==> src/rtl/rdmap_s2mm_feeder.sv <==
// rdmap_s2mm_feeder: drains the RD-map IQ command/data FWFT FIFOs into an AXI
// DataMover S2MM channel, tracks outstanding commands, checks returned status
// and raises a stretched frame-done interrupt once a full RD map is committed.
// Optional build macro: RDMAP_S2MM_TIMEOUT_EN enables the data-stall watchdog
// that drives timeout_err; without it timeout_err is tied to 0.
module rdmap_s2mm_feeder #(
    parameter int unsigned BURST_BEATS      = 256,
    parameter int unsigned MAX_OUTSTANDING  = 8,
    parameter int unsigned BURSTS_PER_FRAME = 128,
    parameter int unsigned IRQ_WIDTH        = 24,
    parameter int unsigned TIMEOUT_CYCLES   = 4096
) (
    input  logic         clk,
    input  logic         rst,
    input  logic [63:0]  cmd_fifo_dout,
    input  logic         cmd_fifo_empty,
    output logic         cmd_fifo_rd_en,
    input  logic [127:0] data_fifo_dout,
    input  logic         data_fifo_empty,
    output logic         data_fifo_rd_en,
    output logic [71:0]  m_axis_s2mm_cmd_tdata,
    output logic         m_axis_s2mm_cmd_tvalid,
    input  logic         m_axis_s2mm_cmd_tready,
    output logic [127:0] m_axis_s2mm_tdata,
    output logic [15:0]  m_axis_s2mm_tkeep,
    output logic         m_axis_s2mm_tlast,
    output logic         m_axis_s2mm_tvalid,
    input  logic         m_axis_s2mm_tready,
    input  logic [7:0]   s_axis_s2mm_sts_tdata,
    input  logic         s_axis_s2mm_sts_tvalid,
    output logic         s_axis_s2mm_sts_tready,
    input  logic         err_clr,
    output logic [4:0]   err_flags,
    output logic         timeout_err,
    output logic         frame_done_irq
);

    localparam int unsigned BEAT_W = $clog2(BURST_BEATS);
    localparam int unsigned OUT_W  = $clog2(MAX_OUTSTANDING + 1);
    localparam int unsigned FRM_W  = $clog2(BURSTS_PER_FRAME);
    localparam int unsigned IRQ_W  = $clog2(IRQ_WIDTH + 1);

    typedef enum logic [1:0] {
        IDLE = 2'd0,
        CMD  = 2'd1,
        DATA = 2'd2
    } state_t;

    state_t              state;
    state_t              state_nxt;
    logic [3:0]          tag;
    logic [3:0]          exp_tag;
    logic [BEAT_W-1:0]   beat_cnt;
    logic [OUT_W-1:0]    outstanding;
    logic [FRM_W-1:0]    burst_cnt;
    logic [IRQ_W-1:0]    irq_cnt;
    logic                cmd_hs;
    logic                data_hs;
    logic                last_hs;
    logic                sts_exp;
    logic                sts_good;
    logic                frame_done;
    logic [4:0]          err_set;

    // AXIS payloads are straight passthrough of the FIFO heads
    assign m_axis_s2mm_cmd_tdata  = {4'h0, tag, cmd_fifo_dout};
    assign m_axis_s2mm_tdata      = data_fifo_dout;
    assign m_axis_s2mm_tkeep      = 16'hFFFF;
    assign s_axis_s2mm_sts_tready = 1'b1;
    assign m_axis_s2mm_tlast      = (state == DATA) && (beat_cnt == BEAT_W'(BURST_BEATS - 1));
    assign frame_done_irq         = (irq_cnt != '0);

    assign cmd_hs     = m_axis_s2mm_cmd_tvalid & m_axis_s2mm_cmd_tready;
    assign data_hs    = m_axis_s2mm_tvalid & m_axis_s2mm_tready;
    assign last_hs    = data_hs & m_axis_s2mm_tlast;
    assign sts_exp    = s_axis_s2mm_sts_tvalid && (outstanding != '0);
    assign sts_good   = sts_exp && s_axis_s2mm_sts_tdata[7] && (s_axis_s2mm_sts_tdata[6:4] == 3'b000);
    assign frame_done = sts_good && (burst_cnt == FRM_W'(BURSTS_PER_FRAME - 1));

    // State register
    always_ff @(posedge clk or posedge rst) begin
        if (rst) state <= IDLE;
        else     state <= state_nxt;
    end

    // Next-state and handshake outputs
    always_comb begin
        state_nxt              = state;
        m_axis_s2mm_cmd_tvalid = 1'b0;
        m_axis_s2mm_tvalid     = 1'b0;
        cmd_fifo_rd_en         = 1'b0;
        data_fifo_rd_en        = 1'b0;
        case (state)
            IDLE: begin
                if (!cmd_fifo_empty && (outstanding < OUT_W'(MAX_OUTSTANDING))) state_nxt = CMD;
            end
            CMD: begin
                m_axis_s2mm_cmd_tvalid = 1'b1;
                cmd_fifo_rd_en         = m_axis_s2mm_cmd_tready;
                if (m_axis_s2mm_cmd_tready) state_nxt = DATA;
            end
            DATA: begin
                m_axis_s2mm_tvalid = !data_fifo_empty;
                data_fifo_rd_en    = !data_fifo_empty && m_axis_s2mm_tready;
                if (!data_fifo_empty && m_axis_s2mm_tready && m_axis_s2mm_tlast) state_nxt = IDLE;
            end
            default: state_nxt = IDLE;
        endcase
    end

    // Status decode into error events; unexpected status only flags itself
    always_comb begin
        err_set = '0;
        if (s_axis_s2mm_sts_tvalid) begin
            if (outstanding == '0) begin
                err_set[4] = 1'b1;
            end else begin
                if (!s_axis_s2mm_sts_tdata[7]) err_set[2:0] = s_axis_s2mm_sts_tdata[6:4];
                if (s_axis_s2mm_sts_tdata[3:0] != exp_tag) err_set[3] = 1'b1;
            end
        end
    end

    // Tag, beat, outstanding, frame and irq bookkeeping
    always_ff @(posedge clk or posedge rst) begin
        if (rst) begin
            tag         <= '0;
            exp_tag     <= '0;
            beat_cnt    <= '0;
            outstanding <= '0;
            burst_cnt   <= '0;
            irq_cnt     <= '0;
        end else begin
            if (cmd_hs)       tag      <= tag + 4'd1;
            if (sts_exp)      exp_tag  <= exp_tag + 4'd1;
            if (last_hs)      beat_cnt <= '0;
            else if (data_hs) beat_cnt <= beat_cnt + BEAT_W'(1);
            case ({cmd_hs, sts_exp})
                2'b10:   outstanding <= outstanding + OUT_W'(1);
                2'b01:   outstanding <= outstanding - OUT_W'(1);
                default: outstanding <= outstanding;
            endcase
            if (frame_done)    burst_cnt <= '0;
            else if (sts_good) burst_cnt <= burst_cnt + FRM_W'(1);
            if (frame_done)          irq_cnt <= IRQ_W'(IRQ_WIDTH);
            else if (irq_cnt != '0)  irq_cnt <= irq_cnt - IRQ_W'(1);
        end
    end

    // Sticky error flags; a same-cycle error event wins over err_clr
    always_ff @(posedge clk or posedge rst) begin
        if (rst) err_flags <= '0;
        else     err_flags <= (err_clr ? 5'b00000 : err_flags) | err_set;
    end

`ifdef RDMAP_S2MM_TIMEOUT_EN
    localparam int unsigned STALL_W = $clog2(TIMEOUT_CYCLES + 1);

    logic [STALL_W-1:0] stall_cnt;
    logic               stall_hit;

    assign stall_hit = (state == DATA) && !data_hs && (stall_cnt == STALL_W'(TIMEOUT_CYCLES - 1));

    // Stall counter: counts non-handshake cycles in DATA, saturates at the limit
    always_ff @(posedge clk or posedge rst) begin
        if (rst)                                          stall_cnt <= '0;
        else if ((state != DATA) || data_hs)              stall_cnt <= '0;
        else if (stall_cnt != STALL_W'(TIMEOUT_CYCLES))   stall_cnt <= stall_cnt + STALL_W'(1);
    end

    // Sticky watchdog flag; FSM keeps waiting for data
    always_ff @(posedge clk or posedge rst) begin
        if (rst) timeout_err <= 1'b0;
        else     timeout_err <= (err_clr ? 1'b0 : timeout_err) | stall_hit;
    end
`else
    logic unused_timeout_cfg;
    assign unused_timeout_cfg = ^TIMEOUT_CYCLES;
    assign timeout_err        = 1'b0;
`endif

endmodule

==> config.mk <==
export PLATFORM = asap7
export DESIGN_NAME = rdmap_s2mm_feeder
export DESIGN_NICKNAME = d
export VERILOG_FILES = /design/src/rtl/rdmap_s2mm_feeder.sv
export SDC_FILE = /design/constraint.sdc
export NUM_CORES = 1
export LEC_CHECK = 0
export ABC_AREA = 1
export BUFFER_PORTS_ARGS = -buffer_cell BUFx2_ASAP7_75t_R
export CAP_MARGIN = 20
export CORE_AREA = 3 3 15.3 15.5
export CORNER = BC
export CTS_CLUSTER_SIZE = 16
export DETAILED_ROUTE_END_ITERATION = 10
export DIE_AREA = 0 0 18.3 18.5
export PLACE_DENSITY = 0.86
export SLEW_MARGIN = 15
export SYNTH_ARGS = -nofsm -noshare
export SYNTH_HDL_FRONTEND = slang
export SYNTH_SLANG_ARGS = --single-unit
==> constraint.sdc <==
# times in ps, capacitances in fF
create_clock -name clk -period 208 [get_ports clk]
set_clock_uncertainty 15 [all_clocks]
set_input_delay 20.8 -clock clk [delete_from_list [all_inputs] [get_ports clk]]
set_output_delay 20.8 -clock clk [all_outputs]
set_load 2 [all_outputs]
* Word level (Yosys, flattened, before mapping)
Index checks and enable logic that the tools add are counted.
** Word-level totals
- Output and inout port bits :: 229
- Input bits :: 208
- Flip-flop bits (word level) :: 39
** Operators by class
- Bitwise logic cells :: 4
- Equal/unequal tests :: 10
- $lt $le $gt $ge :: 1
- Mux-type cells :: 21
- Reductions and logical operators :: 20
- Add/sub/neg operators :: 7
** Operators by type and width (count)
- $mux 5 :: 4
- $mux 8 :: 2
- $mux 7 :: 2
- $add 4x1->4 const B :: 3
- $add 8x1->8 const B :: 1
- $eq 8x8->1 const B :: 1
- $logic_and 1x1->1 :: 8
- $pmux 4 s2 :: 1
- $reduce_bool 2->1 :: 4
- $add 7x1->7 const B :: 1
- $eq 7x7->1 const B :: 1
- $mux 1 :: 6
- $mux 2 :: 3
- $pmux 2 s3 :: 1
- $or 5x5->5 :: 1
- $reduce_bool 5->1 :: 1
- $sub 5x1->5 const B :: 1
- $eq 2x1->1 const B :: 2
- $eq 2x2->1 const B :: 2
- $logic_not 4->1 :: 1
- $lt 4x4->1 const B :: 1
- $mux 4 :: 1
- $ne 2x2->1 const B :: 2
- $ne 4x4->1 :: 1
- 9 further kinds :: 12

* Depth between registers and ports, before layout
Gate-level depths: netlist of run 1.
- Depth after elaboration :: 6
- Mapped depth :: 9
- Gate-level depth less buffers :: 8

* Worst setup path before layout of run 1
No wires, ideal clock.
- Path type :: flip-flop to flip-flop
- Start :: register outstanding[0]
- End :: register outstanding[2]
- Slack :: -19.5 ps
- Setup time :: 14.9 ps
- Stages on the path, launching flop included :: 10
- Path buffers :: 1
- Arrival time :: 197.6 ps
- Path through :: DFFASRHQNx1 -> NAND2x2 -> OAI21x1 -> BUFx6f -> NOR2x2 -> FAx1 -> XNOR2x2 -> NOR2x1 -> AOI21x1 -> NAND2x2
** On the way
- Word-level cells in the longest chain between the ends :: 4
- Elaborated cells on any way between the ends :: 8
- Classes of those cells :: 2 x add/sub; 2 x eq/ne; 1 x mux; 3 x reduce/logical
** Ends and longest elaborated chain
- start, declared :: line 54 : logic [OUT_W-1:0] outstanding;
- start signal, assigned :: line 139 : 2'b10: outstanding <= outstanding + OUT_W'(1);
- start signal, assigned :: line 140 : 2'b01: outstanding <= outstanding - OUT_W'(1);
- start signal, assigned :: line 141 : default: outstanding <= outstanding;
- parallel branches: the longest is 4 deep, another holds $sub 4x1->4
Parallel ways; which one is timed is not known.
A chain may end at the register's enable or synchronous reset.

* Worst setup path after layout of run 1
- Start :: register outstanding[0]
- End :: register burst_cnt[1]
** On the way
- Word-level cells in the longest chain between the ends :: 6
- Elaborated cells on any way between the ends :: 7
- Classes of those cells :: 1 x mux; 6 x reduce/logical
** Ends and longest elaborated chain
- $reduce_bool 4->1 (*) :: line 76 : assign sts_exp = s_axis_s2mm_sts_tvalid && (outstanding != '0);
- $logic_and 1x1->1 (*) :: line 76
- $logic_and 1x1->1 (*) (2 in series) :: line 77 : assign sts_good = sts_exp && s_axis_s2mm_sts_tdata[7] && (s_axis_s2mm_sts_tdata[6:4] == 3'b000);
- $logic_and 1x1->1 :: line 78 : assign frame_done = sts_good && (burst_cnt == FRM_W'(BURSTS_PER_FRAME - 1));
- $mux 7 / $reduce_bool 2->1 (equally long branches)
- end signal, assigned :: line 144 : else if (sts_good) burst_cnt <= burst_cnt + FRM_W'(1);
- end, declared :: line 55 : logic [FRM_W-1:0] burst_cnt;
Every way passes the cells marked *; elsewhere a longest branch is shown, timed or not.

==> results of run 1 <==
report_power, final:
part / internal, uW / total, uW / switching, uW
Combinational: 454 / 909 / 456
Clock: 114 / 213 / 99.2
Sequential: 456 / 573 / 117
Total: 1020 / 1700 / 672
sequential cells by signal, summed over array words and instances (netlist names):
| register | flops |
|---|---|
| burst_cnt | 7 |
| tag | 4 |
| state | 2 |
| err_flags | 5 |
| irq_cnt | 5 |
| outstanding | 4 |
| beat_cnt | 8 |
| exp_tag | 4 |
routing by layer:
metal / routed length (um) / GRT usage, %
M7: 12 / 0.351
M3: 357 / 5.14
M6: 89 / 3.45
M4: 210 / 3.69
M5: 154 / 2.36
M2: 249 / 4.79
final cells by class:
cell class / count / area (um2)
well taps: 90 / 2.62
repair buffers: 73 / 5.70
clock buffers: 7 / 0.919
tie cells: 61 / 2.67
multi-input cells: 134 / 16.3
fillers: 640 / 104
inverters: 45 / 1.98
clock inverters: 1 / 0.0729
flip-flops and latches: 39 / 14.8
synthesized netlist by cell type (3+ instances only):
library cell	count
AO21x1	7
NAND3x1	7
AO32x1	4
NOR3x1	5
NAND2x1	22
NAND2x2	3
AOI21x1	7
XOR2x2	20
XNOR2x2	5
BUFx2	216
INVx1	44
DFFASRHQNx1	39
OAI21x1	10
AND3x1	6
NOR2x1	25
what timing repair did:
item / 4_1_cts / 5_1_grt
hold buffers: 20 / 1
endpoints found under the setup margin: 4 / 5
hold endpoints to repair: 46 / 6
resized for setup: 3 / 3
setup buffers: 5 / 7
pin swaps: 1 / 1
metrics by stage:
stage,cells,total power [uW],area [um2],utilization (%),TNS (ps)
2_1_floorplan,497,1410,51.4,-,-18.2
3_3_place_gp,409,1390,41.1,27.6,0
3_5_place_dp,409,1410,41.1,27.6,0
4_1_cts,442,1670,44.2,29.7,0
5_1_grt,450,1770,45.0,30.2,-0.455
6_report,450,1700,45.0,30.2,0
kinds of logic (layout without fill, tap and decap cells):
kind of cell / after synthesis / after routing
buf+inv: 263 / 126
other cells: 2 / 61
fa+ha+maj: 1 / 1
compound gates: 31 / 31
simple gates: 75 / 75
xor+xnor: 27 / 27
flops: 39 / 39
path summary, 6_finish.rpt:
kind                                             start            to  slack (ps)
worst min-delay path            s_axis_s2mm_sts_tvalid  err_flags[4]           3
worst max register to register          outstanding[0]  burst_cnt[1]           5
max in group asynchronous                          rst    irq_cnt[4]         135
worst max-delay path                    outstanding[0]  burst_cnt[1]           5
worst min register to register             beat_cnt[7]   beat_cnt[7]          25
min in group asynchronous                          rst      state[0]          10
worst max-delay path, cell delays in order, from the launching register on:
cell and delay [ps]:
DFFASRHQNx1 51, NAND2x2 18, OAI21x1 14, BUFx3 26, NOR2x2 20, INVx1 18, OAI21x1 11, AND2x2 15
==> metrics, run 1 <==
Mapped Cells=438; final hold slack=2.70 ps; pre-CTS setup slack=6.55 ps; die width=18.3 um; Nets=568; clock tree buffer depth=2; Leakage=0.0222 uW; Inserted Diodes=0; average via count per standard cell=6.12; Period minus WS final=203 ps; commonest non-fill, non-tap cell in the layout=TIEHIx1; pin count of the biggest net entering global routing=40; worst-skew pair later-pin latency=42 ps; fraction of the mapped netlist area in adder cells=0.418%; CP Capture Type=register; Post-Syn Area=48.8 um2; Top FF cell, synth=DFFASRHQNx1; final setup vio count=0; Initial DRC Count=64; Synth Register Bits=39; ys async rst share=100%; sequential area share after synthesis=30.3%; dpl hpwl=831 um; Boundary Pins=437; max-slew violation count=0; XOR/XNOR Fraction of Synth Area=8.93%; routed wire length=1070 um; die outline height=18.5 um; status=complete, no violations; DRC viols=0; worst reg2reg path depth=7; YS warnings=1; Detailed Routing Iterations Pass 1=4; Vias=2755; gr ovfl total=0; Max Cap Viol=0; fraction of layout cells with a size suffix above 1=33.1%; H-tree levels=2; WP data required=225 ps; largest family of logic cells by synthesized area=buffers and inverters; CTS Buf Count=5; WL/cell=2.39 um; worst setup slack after layout=5.01 ps; core region area=149 um2; worst slew margin relative to its limit=67.5%; Port-buffer cells=30; Area growth, synth to finish=-7.85%; clock root cell=BUFx4; Tcrit/Tclk final=97.6%; Hold Path Stages=4; most frequent cells in the layout=56 x TIEHIx1, 51 x BUFx2, 44 x INVx1, 39 x DFFASRHQNx1, 24 x NOR2x1; Final Hold Vio Count=0; Crit Path Max Fanout=10; first-pass GRT wire length=1500 um; gp weighted congestion=0.513; Sink Count=39; complex-gate fraction of the synthesized area=7.04%; cell taking the most area after synthesis=BUFx2; Die ar.=339 um2; Starting Density=32.8%; WS Path Type=reg -> reg; pwr dens=37700 nW/um2; vias in the first global route=2700; GRT Resource Usage Total=3.59%; CP Launch Type=register; Data arrival, critical path=220 ps; Worst-Margin Slew=104 ps; synthesized area per cell=0.112 um2; leading post-synthesis cells by cell area=BUFx2 32%, DFFASRHQNx1 30%, XOR2x2 6.6%; clock-pin slew on the worst setup and hold paths=19 ps; Synth top area share=32.2%; CTS tree=built; simple-gate share of the synthesized area=16.3%; peak supply drop=0.00788 V; HP Class=in -> reg; maximum clock rate=4.93 GHz; row cnt=45; Distinct cells, synth=29; Routed Antenna Nets=0
No activity file was read; power rests on OpenSTA's default activity.
==> run 2: changes to the inputs <==
Settings changed: CORE_AREA 3 3 15.3 15.5 to 3 3 15.1 15.3, CTS_BUF_LIST from default to BUFx8_ASAP7_75t_R, DIE_AREA 0 0 18.3 18.5 to 0 0 18.1 18.3, PLACE_DENSITY 0.86 to 0.76.
==> metrics, run 2 (same netlist as run 1, synthesis figures left out) <==
Pint=1020 uW (-0.48%); Vias=2650 (-3.8%); CP Launch Type=register; maximum clock rate=4.93 GHz (about the same); worst reg2reg path depth=8 (+1); Data arrival, critical path=211 ps (-9 ps); most flop-heavy register=beat_cnt; Sw Pwr=657 uW (-2.2%); dpl hpwl=768 um (-7.5%); final hold slack=3.14 ps (+0.435 ps); pwr dens=38000 nW/um2 (+0.91%); reg2reg start=state[1]; status=complete, no violations; die outline height=18.3 um (-1.1%); Detailed Routing Iterations Pass 1=3 (-1); part of the power in registers=35.0% (+1.2 points); peak supply drop=0.00577 V (-27%); multi-input logic area=16.2 um2 (-0.63%); Boundary Pins=437 (unchanged); max reg flops=8 (unchanged); Worst-Margin Slew=87.2 ps (-16.8 ps); Clock power frac=13.9% (+1.3 points); final setup vio count=0 (unchanged); max-slew violation count=0 (unchanged); core region area=143 um2 (-3.9%); gr ovfl total=0 (unchanged); worst-skew pair later-pin latency=37 ps (-6 ps); CTS Buf Count=5 (unchanged); worst slew margin relative to its limit=72.7% (+5.3 points); die width=18.1 um (-1.1%); row cnt=44 (-2.2%); Die ar.=331 um2 (-2.2%); Filler cells=639 (-0.16%); Period minus WS final=203 ps (-0.0512 ps); Max Cap Viol=0 (unchanged); Crit Path Max Fanout=3 (-7); WL/cell=2.20 um (-8.0%); final core utilization=30.8% (+0.59 points); most frequent cells in the layout=56 x TIEHIx1, 47 x BUFx2, 44 x INVx1, 39 x DFFASRHQNx1, 24 x NOR2x1; Fin Setup TNS=0 ps (unchanged); Initial DRC Count=35 (-45%); vias in the first global route=2575 (-4.6%); fraction of layout cells with a size suffix above 1=30.9% (-2.1 points); clock root cell=BUFx8; pin count of the biggest net entering global routing=40 (unchanged); GRT Resource Usage Total=3.28% (-0.31 points); Comb power frac=51.1% (-2.5 points); Layout Cell Area excl Fill=44.1 um2 (-2.1%); average via count per standard cell=6.06 (-0.95%); commonest non-fill, non-tap cell in the layout=TIEHIx1; area post-placement=40.9 um2 (-0.35%); routed wire length=960 um (-11%); clock-pin slew on the worst setup and hold paths=12 ps (-7 ps); R2R setup slack=5 ps (about the same); CTS tree=built; WS Path Type=reg -> reg; Starting Density=34.1% (+1.3 points); top flop regs=beat_cnt: 8 flops, burst_cnt: 7 flops; Area growth, synth to finish=-9.76%; HP Class=in -> reg; Routed Antenna Nets=0 (unchanged); CP Capture Type=register; Nets=557 (-1.9%); Sink Count=39 (unchanged); WP data required=216 ps (-9 ps); Port-buffer cells=30 (unchanged); Critical Path Source=state[1]; Final Hold Vio Count=0 (unchanged); worst setup path endpoint=outstanding[2]; Leakage=0.0214 uW (-3.4%); clock tree buffer depth=2 (unchanged); gp weighted congestion=0.523 (+1.9%); Switching Share=39.2% (-0.43 points); Tcrit/Tclk final=97.6% (about the same); Inserted Diodes=0 (unchanged); Sequential Area=14.8 um2 (unchanged); first-pass GRT wire length=1370 um (-8.8%); DRC viols=0 (unchanged); end of the worst register-to-register path=outstanding[2]; H-tree levels=2 (unchanged)
## run 2: routing by layer
layer / vias up / wire (um) / global-route usage, %
M1: 863 / - / -
M2: 1205 / 210 / 4.17
M3: 156 / 354 / 5.43
M4: 304 / 172 / 2.64
M5: 122 / 164 / 2.84
M6: 0 / 59 / 2.49
M7: - / 0 / 0
## run 2: through the flow
stage,setup WS [ps],cells,power (uW)
2_1_floorplan,-18.2,497,1410
3_3_place_gp,10.9,406,1390
3_5_place_dp,5.47,406,1400
4_1_cts,1.62,433,1670
5_1_grt,-1.03,437,1740
6_report,5.06,437,1680
## run 2: worst max-delay path: stages, from the launching register on
cell	delay, ps
DFFASRHQNx1	48
INVx2	17
NOR3x2	14
NOR2x2	14
FAx1	20
XNOR2x2	31
NOR2x1	10
AOI21x1	10
NAND2x2	8
## run 2: power groups by stage
stage / sequential, uW / combinational, uW / clock, uW
6_report: 586 / 856 / 233
2_1_floorplan: 579 / 829 / 0
3_3_place_gp: 593 / 794 / 0
4_1_cts: 588 / 845 / 239
3_5_place_dp: 595 / 806 / 0
5_1_grt: 596 / 900 / 246
## run 2: layout make-up
cell class | count | share of cell area (%)
Clock buffer | 6 | 2.38
Timing Repair Buffer | 62 | 10.8
Sequential cell | 39 | 33.5
Tie cell | 61 | 6.05
Multi-Input combinational cell | 134 | 36.7
Inverter | 45 | 4.50
Tap cell | 88 | 5.82
Clock inverter | 2 | 0.298
## run 2: worst min path at each step
stage | start | endpoint | slack [ps] | depth (start not counted)
final | m_axis_s2mm_cmd_tready | state[0] | 3 | 4
after global routing | m_axis_s2mm_cmd_tready | state[0] | 4 | 4
after CTS | m_axis_s2mm_cmd_tready | state[0] | 3 | 4
after detailed placement | err_clr | err_flags[3] | 15 | 2
after global placement | err_clr | err_flags[3] | 14 | 2
after floorplan | err_clr | err_flags[3] | 1 | 1
## run 2: timing repair
action                                  4_1_cts  5_1_grt
gates resized for setup                       3        0
endpoints found under the setup margin        2        2
hold endpoints to repair                     30        0
hold buffers                                 17        0
setup buffers                                 2        4
pin swaps                                     2        1
==> run 3: changes to the inputs <==
Settings changed: CTS_CLUSTER_DIAMETER from default to 10, PLACE_DENSITY 0.76 to 0.84.
==> metrics, run 3 (same netlist as run 1, synthesis figures left out) <==
status=complete, no violations; Final Hold Vio Count=0 (unchanged); row cnt=44 (unchanged); worst slew margin relative to its limit=70.1% (-2.6 points); maximum clock rate=4.91 GHz (-0.32%); Detailed Routing Iterations Pass 1=2 (-1); commonest non-fill, non-tap cell in the layout=TIEHIx1; average via count per standard cell=6.16 (+1.6%); Leakage=0.0215 uW (+0.35%); CP Capture Type=register; Port-buffer cells=30 (unchanged); clock root cell=BUFx8; gp weighted congestion=0.509 (-2.6%); Inserted Diodes=0 (unchanged); Max Cap Viol=0 (unchanged); Tot Pwr=1680 uW (about the same); fraction of layout cells with a size suffix above 1=30.7% (-0.20 points); core region area=143 um2 (unchanged); max reg flops=8 (unchanged); die outline height=18.3 um (unchanged); crit path max-delay cell type=DFFASRHQNx1; Nets=556 (-0.18%); worst-skew pair later-pin latency=37 ps (about the same); final core utilization=30.8% (about the same); CP top delay family=flip-flops; Die ar.=331 um2 (unchanged); WL/cell=2.47 um (+12%); final setup vio count=0 (unchanged); Vias=2687 (+1.4%); CP Launch Type=register; final cell count without fillers=436 (-0.23%); routed wire length=1080 um (+12%); Tcrit/Tclk final=97.9% (+0.31 points); Crit Path Max Fanout=3 (unchanged); WP data required=217 ps (about the same); Period minus WS final=204 ps (+0.651 ps); die width=18.1 um (unchanged); most frequent cells in the layout=56 x TIEHIx1, 47 x BUFx2, 44 x INVx1, 39 x DFFASRHQNx1, 24 x NOR2x1; cell chain of the critical path=BUFx3 > NOR3x2 > NOR2x2 > FAx1 > XNOR2x2 > NOR2x1 > AOI21x1 > NAND2x2; GRT Resource Usage Total=3.69% (+0.41 points); Starting Density=34.1% (unchanged); most flop-heavy register=beat_cnt; Routed Antenna Nets=0 (unchanged); WS Path Type=reg -> reg; Data arrival, critical path=212 ps (about the same); Sink Count=39 (unchanged); first-pass GRT wire length=1500 um (+9.7%); gr ovfl total=0 (unchanged); CTS tree=built; placed insts=407 (+0.25%); RSZ-0062 raised after global routing=yes; CP peak stage delay=47 ps (about the same); dpl hpwl=870 um (+13%); CP bufs+invs=1 (unchanged); Boundary Pins=437 (unchanged); top flop regs=beat_cnt: 8 flops, burst_cnt: 7 flops; HP Class=in -> reg; pwr dens=38100 nW/um2 (about the same); R2R setup slack=4 ps (about the same); clock-pin slew on the worst setup and hold paths=12 ps (about the same); H-tree levels=2 (unchanged); Initial DRC Count=30 (-14%); peak supply drop=0.00819 V (+42%); Area growth, synth to finish=-9.82% (about the same); clock tree buffer depth=2 (unchanged); max-slew violation count=0 (unchanged); vias in the first global route=2653 (+3.0%); pin count of the biggest net entering global routing=40 (unchanged); Worst-Margin Slew=95.6 ps (+8.43 ps); DRC viols=0 (unchanged); CTS Buf Count=5 (unchanged)
==> run 3: cell types whose count changed in the layout (fill, tap and decap cells not counted) <==
cell,before,now
BUFx8,6,5
AND3x4,0,1
AND3x2,1,0
INVx5,0,1
BUFx3,15,13
BUFx4f,0,1
==> run 3: cell type report <==
| class | instances | area, um2 |
|---|---|---|
| Fill cell | 637 | 99.0 |
| Multi-Input combinational cell | 134 | 16.3 |
| Sequential cell | 39 | 14.8 |
| Timing Repair Buffer | 61 | 4.68 |
| Tie cell | 61 | 2.67 |
| Tap cell | 88 | 2.57 |
| Inverter | 45 | 1.98 |
| Clock buffer | 5 | 0.875 |
| Clock inverter | 3 | 0.233 |
==> run 3: worst paths after layout <==
| check | depth (start not counted) | start | end |
|---|---|---|---|
| max | 8 | state[0] | outstanding[2] |
| min | 4 | cmd_fifo_empty | state[0] |
| max reg2reg | 8 | state[0] | outstanding[2] |
| min reg2reg | 1 | beat_cnt[3] | beat_cnt[3] |
| max in group asynchronous | 4 | rst | irq_cnt[3] |
| min in group asynchronous | 4 | rst | outstanding[0] |
==> run 3: per-stage QoR <==
step	setup TNS, ps	worst slack, ps	cell area [um2]	hold WS (ps)
5_1_grt	-1.28	-1.28	44.0	1.21
6_report	0	4.41	44.0	2.26
3_3_place_gp	0	11.1	41.0	15.7
4_1_cts	0	0.0674	43.6	1.26
2_1_floorplan	-18.2	-18.2	51.4	1.35
3_5_place_dp	0	6.55	41.0	16.5
==> run 3: timing repair <==
action,4_1_cts,5_1_grt
pin swaps,2,2
cloned,0,0
setup buffers,0,4
endpoints found under the setup margin,2,4
resized for setup,4,1
hold buffers,17,0
hold endpoints to repair,29,0
==> run 3: layer usage <==
metal | global-route usage [%] | wire length, um
M3 | 4.82 | 328
M7 | 0 | 0
M6 | 3.82 | 96
M4 | 3.81 | 228
M2 | 5.29 | 260
M5 | 2.77 | 163
==> run 3: where the power goes <==
part	switching, uW	internal, uW	leakage (uW)
combinational	441	428	0.0160
sequential	124	458	0.00454
clock	109	117	0.000924
total	674	1000	0.0215
==> run 3: worst min-delay path, delay by kind of cell <==
kind / cells / cell delay, ps
compound gates: 1 / 18
buf+inv: 3 / 28
